**src/rtl/mdu_iter.sv**
```systemverilog
// mdu_iter: iterative RISC-V M-extension multiply/divide unit.
//
// One operation at a time. Multiply is a radix-2 shift-add on operand
// magnitudes into a 2*XLEN product register. Divide is a restoring
// shift-subtract that produces one quotient bit per cycle. Every normal
// operation spends exactly XLEN cycles in CALC, including the W variants.
// Divide by zero and signed overflow skip CALC and go straight to DONE.
//
// Ports:
//   clk        clock, all state changes on the rising edge
//   rst        synchronous active-high reset
//   in_valid   op/word/opnum1/opnum2 valid this cycle
//   in_ready   high only in IDLE
//   op         funct3 (MUL..REMU)
//   word       RV64 W-variant select
//   opnum1     rs1 operand
//   opnum2     rs2 operand
//   out_valid  result valid (DONE state)
//   out_ready  downstream accepts the result
//   result     computed result, 0 whenever out_valid is low
//   busy       high whenever the state is not IDLE
module mdu_iter #(
  parameter int XLEN = 64
) (
  input  logic            clk,
  input  logic            rst,
  input  logic            in_valid,
  output logic            in_ready,
  input  logic [2:0]      op,
  input  logic            word,
  input  logic [XLEN-1:0] opnum1,
  input  logic [XLEN-1:0] opnum2,
  output logic            out_valid,
  input  logic            out_ready,
  output logic [XLEN-1:0] result,
  output logic            busy
);

  localparam int CW = $clog2(XLEN);

  typedef enum logic [1:0] {S_IDLE, S_CALC, S_DONE} state_t;

  state_t            r_state;
  logic              r_in_ready;
  logic              r_out_valid;
  logic              r_busy;
  logic [XLEN-1:0]   r_result;
  logic [XLEN-1:0]   r_opd;      // multiplicand magnitude, or divisor magnitude
  logic [2*XLEN-1:0] r_prod;     // mul: {partial product, multiplier}; div: {remainder, quotient}
  logic [CW-1:0]     r_cnt;
  logic              r_is_div;
  logic              r_hi;       // return the high half of the product
  logic              r_rem_sel;  // REM/REMU rather than DIV/DIVU
  logic              r_word;
  logic              r_neg_q;    // negate product / quotient
  logic              r_neg_r;    // negate remainder

  function automatic logic [XLEN-1:0] sext32(input logic [31:0] v);
    return {{(XLEN-32){v[31]}}, v};
  endfunction

  // ---------------------------------------------------------------------
  // Accept-side operand preparation (from the live inputs)
  // ---------------------------------------------------------------------
  logic            w_accept;
  logic            w_zext;
  logic            w_a_signed;
  logic            w_b_signed;
  logic            w_a_neg;
  logic            w_b_neg;
  logic            w_div0;
  logic            w_ovf;
  logic [XLEN-1:0] w_a_ext;
  logic [XLEN-1:0] w_b_ext;
  logic [XLEN-1:0] w_a_mag;
  logic [XLEN-1:0] w_b_mag;
  logic [XLEN-1:0] w_min;
  logic [XLEN-1:0] w_spec_raw;
  logic [XLEN-1:0] w_spec;

  always_comb begin
    w_accept = in_valid && r_in_ready;
    // Only DIVUW/REMUW zero-extend; every other W op sign-extends.
    w_zext   = word && op[2] && op[0];
    w_a_ext  = opnum1;
    w_b_ext  = opnum2;
    if (word) begin
      w_a_ext = w_zext ? {{(XLEN-32){1'b0}}, opnum1[31:0]} : sext32(opnum1[31:0]);
      w_b_ext = w_zext ? {{(XLEN-32){1'b0}}, opnum2[31:0]} : sext32(opnum2[31:0]);
    end

    if (op[2]) begin
      w_a_signed = !op[0];
      w_b_signed = !op[0];
    end else if (word) begin
      // Every W multiply behaves as MULW.
      w_a_signed = 1'b1;
      w_b_signed = 1'b1;
    end else begin
      // MUL's low half does not depend on signedness; treat it as signed.
      w_a_signed = (op[1:0] != 2'b11);
      w_b_signed = !op[1];
    end

    w_a_neg = w_a_signed && w_a_ext[XLEN-1];
    w_b_neg = w_b_signed && w_b_ext[XLEN-1];
    w_a_mag = w_a_neg ? -w_a_ext : w_a_ext;
    w_b_mag = w_b_neg ? -w_b_ext : w_b_ext;

    // Most negative value of the active domain, as seen after extension.
    w_min  = word ? {{(XLEN-31){1'b1}}, {31{1'b0}}} : {1'b1, {(XLEN-1){1'b0}}};
    w_div0 = op[2] && (w_b_ext == '0);
    w_ovf  = op[2] && !op[0] && (w_a_ext == w_min) && (&w_b_ext);

    if (w_div0) w_spec_raw = op[1] ? w_a_ext : {XLEN{1'b1}};
    else        w_spec_raw = op[1] ? {XLEN{1'b0}} : w_a_ext;
    w_spec = word ? sext32(w_spec_raw[31:0]) : w_spec_raw;
  end

  // ---------------------------------------------------------------------
  // One iteration step plus final sign/format of the result
  // ---------------------------------------------------------------------
  logic [XLEN:0]     w_sum;
  logic [XLEN:0]     w_diff;
  logic [2*XLEN-1:0] w_prod_next;
  logic [2*XLEN-1:0] w_prod_neg;
  logic [XLEN-1:0]   w_q;
  logic [XLEN-1:0]   w_r;
  logic [XLEN-1:0]   w_pick;
  logic [XLEN-1:0]   w_final;

  always_comb begin
    w_sum  = {1'b0, r_prod[2*XLEN-1:XLEN]} + {1'b0, r_opd};
    // Shifted partial remainder {rem, next dividend bit} minus divisor.
    w_diff = r_prod[2*XLEN-1:XLEN-1] - {1'b0, r_opd};
    if (r_is_div) begin
      // Restoring: keep the shifted value when the trial went negative.
      w_prod_next = w_diff[XLEN] ? {r_prod[2*XLEN-2:0], 1'b0}
                                 : {w_diff[XLEN-1:0], r_prod[XLEN-2:0], 1'b1};
    end else begin
      w_prod_next = r_prod[0] ? {w_sum, r_prod[XLEN-1:1]}
                              : {1'b0, r_prod[2*XLEN-1:1]};
    end

    w_prod_neg = r_neg_q ? -w_prod_next : w_prod_next;
    w_q = r_neg_q ? -w_prod_next[XLEN-1:0]      : w_prod_next[XLEN-1:0];
    w_r = r_neg_r ? -w_prod_next[2*XLEN-1:XLEN] : w_prod_next[2*XLEN-1:XLEN];

    if (r_is_div) w_pick = r_rem_sel ? w_r : w_q;
    else          w_pick = r_hi ? w_prod_neg[2*XLEN-1:XLEN] : w_prod_neg[XLEN-1:0];
    w_final = r_word ? sext32(w_pick[31:0]) : w_pick;
  end

  // ---------------------------------------------------------------------
  // FSM with registered outputs
  // ---------------------------------------------------------------------
  always_ff @(posedge clk) begin
    if (rst) begin
      r_state     <= S_IDLE;
      r_in_ready  <= 1'b1;
      r_out_valid <= 1'b0;
      r_busy      <= 1'b0;
      r_result    <= '0;
      r_opd       <= '0;
      r_prod      <= '0;
      r_cnt       <= '0;
      r_is_div    <= 1'b0;
      r_hi        <= 1'b0;
      r_rem_sel   <= 1'b0;
      r_word      <= 1'b0;
      r_neg_q     <= 1'b0;
      r_neg_r     <= 1'b0;
    end else begin
      case (r_state)
        S_IDLE: begin
          if (w_accept) begin
            r_is_div   <= op[2];
            r_hi       <= !word && (op[1:0] != 2'b00);
            r_rem_sel  <= op[1];
            r_word     <= word;
            r_neg_q    <= w_a_neg ^ w_b_neg;
            r_neg_r    <= w_a_neg;
            r_cnt      <= '0;
            r_in_ready <= 1'b0;
            r_busy     <= 1'b1;
            if (w_div0 || w_ovf) begin
              r_state     <= S_DONE;
              r_out_valid <= 1'b1;
              r_result    <= w_spec;
            end else begin
              r_state <= S_CALC;
              r_opd   <= op[2] ? w_b_mag : w_a_mag;
              r_prod  <= op[2] ? {{XLEN{1'b0}}, w_a_mag} : {{XLEN{1'b0}}, w_b_mag};
            end
          end
        end
        S_CALC: begin
          r_prod <= w_prod_next;
          r_cnt  <= r_cnt + 1'b1;
          if (r_cnt == CW'(XLEN-1)) begin
            r_state     <= S_DONE;
            r_out_valid <= 1'b1;
            r_result    <= w_final;
          end
        end
        S_DONE: begin
          if (out_ready) begin
            r_state     <= S_IDLE;
            r_out_valid <= 1'b0;
            r_result    <= '0;
            r_in_ready  <= 1'b1;
            r_busy      <= 1'b0;
          end
        end
        default: begin
          r_state     <= S_IDLE;
          r_in_ready  <= 1'b1;
          r_out_valid <= 1'b0;
          r_busy      <= 1'b0;
          r_result    <= '0;
        end
      endcase
    end
  end

  assign in_ready  = r_in_ready;
  assign out_valid = r_out_valid;
  assign result    = r_result;
  assign busy      = r_busy;

endmodule

```
**config.mk**
```make
export PLATFORM = ihp-sg13g2
export DESIGN_NAME = mdu_iter
export DESIGN_NICKNAME = d
export VERILOG_FILES = /design/src/rtl/mdu_iter.sv
export SDC_FILE = /design/constraint.sdc
export NUM_CORES = 2
export LEC_CHECK = 0
export BUFFER_PORTS_ARGS = -buffer_cell sg13g2_buf_2
export CELL_PAD_IN_SITES_DETAIL_PLACEMENT = 0
export CELL_PAD_IN_SITES_GLOBAL_PLACEMENT = 1
export CORE_ASPECT_RATIO = 1.2
export CORE_MARGIN = 20
export CORE_UTILIZATION = 44
export CTS_CLUSTER_DIAMETER = 40
export DETAILED_ROUTE_END_ITERATION = 10
export PLACE_DENSITY_LB_ADDON = 0.1
export REMOVE_ABC_BUFFERS = 1
export SYNTH_ARGS = -nofsm -noshare
export SYNTH_HDL_FRONTEND = slang
export SYNTH_SLANG_ARGS = --single-unit
```
**constraint.sdc**
```tcl
create_clock -name clk -period 4.2 [get_ports clk]
set_clock_uncertainty 0.15 [all_clocks]
set_input_delay 1.26 -clock clk [delete_from_list [all_inputs] [get_ports clk]]
set_output_delay 1.26 -clock clk [all_outputs]
set_load 0.03 [all_outputs]
```
==> results.ini <==
[timing]
finalCriticalPeriod_ns = 4.39
relSlewSlack_pct = 71.2
finalSetupViolCount = 25
rsz0062_at_grt = true
hold_viol_final = 0
tightest_slew_ns = 0.721
fin_hold_ws_ns = 0.152
fin_ws_ns = -0.192
fin_crit_sh_pct = 105
fmax_mhz = 228
slew_violations = 0
drv_fanout = 1

[yosys]
synth_top_area_share_pct = 18.4
synthTopCellsByArea = dfrbpq_1, o21ai_1, nand2_1
synth-main-ff-cell = dfrbpq_1
synth_cells = 6356
ys_seq_elements = 273
synth_top_area_cell = dfrbpq_1
ys_top_cells_by_count = nand2_1, o21ai_1, nor2_1, a21oi_1, buf_1
syn_avg_cell_area_um2 = 11.4
yosysMostFrequentCell = nand2_1
synth_seq_area_share_pct = 18.4
yosys_warnings = 1
synth_cell_types = 41
syn_area_mm2 = 0.0726

[clock_network]
cts_buffers = 76
tritoncts = built
cts.sinks = 273
clock_path_buffers = 3
cts-htree-levels = 4
clk_pin_slew_ns = 0.02
cts-root-buf = buf_16
clock_latency_ns = 0.34

[place]
portBuffers = 202
hpwl_um = 211000
place.gp.congestion = 0.561
dp_cells = 7473
dp_slack_ns = -0.604

[cells_and_area]
nets = 7811
fin_util_pct = 53.7
area_growth_pct = 20.2
n_antenna_cell = 0
multi_input_area_mm2 = 0.0503
drive_gt1_share_pct = 11.0
final.fill_count = 10100
fin_cells = 7715
regArea_mm2 = 0.0134

[critical_path]
end_kind = flop
worstSetupPathType = reg2reg
cp-start-kind = flop
required_ns = 4.24
crit_fanout = 5
arrival_ns = 4.44

[global_route]
overflow = 0
grt_usage_pct = 15.6
antenna_found_initial = 0
grt_max_degree = 17
grt_pass1_wl_um = 355000
first_global_vias = 47700

[min_path]
hp-class = reg2reg

[power]
power.density_mw_per_mm2 = 140
p_int_mw = 8.45
peakVddDrop_v = 0.00825
p_switching_mw = 3.74
pwr-share-clk_pct = 36.1
p_comb_share_pct = 32.5
swShare_pct = 30.7
seqPwrFrac_pct = 31.4
leakage_nw = 5050

[status]
violations = max-fanout violations, negative setup slack
outcome = complete, but fails checks

[floorplan]
dieArea_mm2 = 0.199
die-width_um = 411
core_area_mm2 = 0.162
taps = 0
start_util_pct = 44.7
chipHeight_um = 485
rows = 116
ios = 203

[route]
wl_per_cell_um = 32.1
drc = 0
wl_um = 247000
first_pass_iters = 5
ant_nets = 0
drt-initial-drc-count = 3746
routed_via_density = 6.43
via_count = 49600

[job]
maxCapViolations = 0

## flip-flops by register name (all words and copies together) (netlist names)
| register | flops |
|---|---|
| busy | 1 |
| in_ready | 1 |
| out_valid | 1 |
| r_cnt | 6 |
| r_hi | 1 |
| r_is_div | 1 |
| r_neg_q | 1 |
| r_neg_r | 1 |
| r_opd | 64 |
| r_prod | 128 |
| r_rem_sel | 1 |
| r_state | 2 |
| r_word | 1 |
| result | 64 |
## final cells by class
class,count,share of cell area (%)
Inverter,177,1.11
Tie cell,273,2.27
Multi-Input combinational cell,5006,57.7
Sequential cell,273,15.4
Timing Repair Buffer,1868,18.6
Clock inverter,23,0.216
Clock buffer,95,4.74
## path summary, 6_finish.rpt
check / start / to / slack, ns / cells past startpoint
max: r_opd[29] / result[48] / -0.19 / 24
min: result[0] / result[0] / 0.15 / 2
max reg2reg: r_opd[29] / result[48] / -0.19 / 24
min reg2reg: result[0] / result[0] / 0.15 / 2
## power by group through the flow
| stage | clock network (mW) | registers [mW] | logic, mW |
|---|---|---|---|
| 2_1_floorplan | 0 | 3.91 | 2.02 |
| 4_1_cts | 4.39 | 3.82 | 3.77 |
| 3_5_place_dp | 0 | 3.85 | 3.72 |
| 5_1_grt | 4.53 | 3.84 | 4.28 |
| 6_report | 4.40 | 3.83 | 3.96 |
| 3_3_place_gp | 0 | 3.85 | 3.70 |
## worst max-delay path, stage by stage, from the launching register on
cell and delay (ns):
dfrbpq_1 0.25, nor2b_1 0.13, o21ai_1 0.12, nand3_1 0.18, nand4_1 0.09, nand4_1 0.18, a221oi_1 0.22, buf_2 0.13
and2_2 0.17, buf_1 0.14, nand2_1 0.13, buf_4 0.12, a221oi_1 0.27, nand2_1 0.11, a221oi_1 0.24, o21ai_1 0.13
or4_1 0.25, buf_2 0.11, or2_1 0.14, or3_1 0.21, and2_1 0.10, mux2_1 0.11, or4_1 0.25, a22oi_1 0.20
a21oi_1 0.13
## cell usage in the layout (no fill, tap or decap), drive strengths merged, types with 116 or more instances in the layout
cell and count:
o21ai 674, mux2 134, nand2 744, tiehi 273, nor3 218, inv 200, a21oi 550, a22oi 226
or2 122, nand2b 186, dfrbpq 273, nand4 116, buf 1963, xnor2 320, nor2 668, a221oi 144
xor2 128, nor2b 119, nand3 153
## what timing repair did
item / 4_1_cts / 5_1_grt
hold buffers: 0 / 0
setup buffers: 67 / 78
resized for setup: 37 / 170
endpoints found under the setup margin: 198 / 248
pin swaps: 50 / 159
## routing by layer
metal   routed length, um  global-route usage, %
Metal2             111000                   35.0
Metal5                465                 0.0693
Metal4              18300                   1.21
Metal3             118000                   26.8
## through the flow
| stage | setup TNS, ns | cell area [um2] | total power [mW] |
|---|---|---|---|
| floorplan | -1202.76 | 66100 | 5.93 |
| global placement | -105.82 | 80900 | 7.54 |
| detailed placement | -117.93 | 80900 | 7.57 |
| CTS | -0.0227 | 86000 | 12.0 |
| global route | -8.72 | 87200 | 12.6 |
| finish | -1.71 | 87200 | 12.2 |
## logic make-up (layout without fill, tap and decap cells)
family | count (synthesis) | in the layout | synth area share (%)
XOR/XNOR | 448 | 448 | 8.96
multiplexers | 135 | 135 | 3.40
AND/OR/NAND/NOR | 2734 | 2734 | 32.9
buffers and inverters | 1076 | 2163 | 13.0
AO/OA/AOI/OAI | 1689 | 1689 | 23.3
flip-flops | 273 | 273 | 18.4
other | 1 | 273 | 0.0100
(Power assumes the default switching activity.)
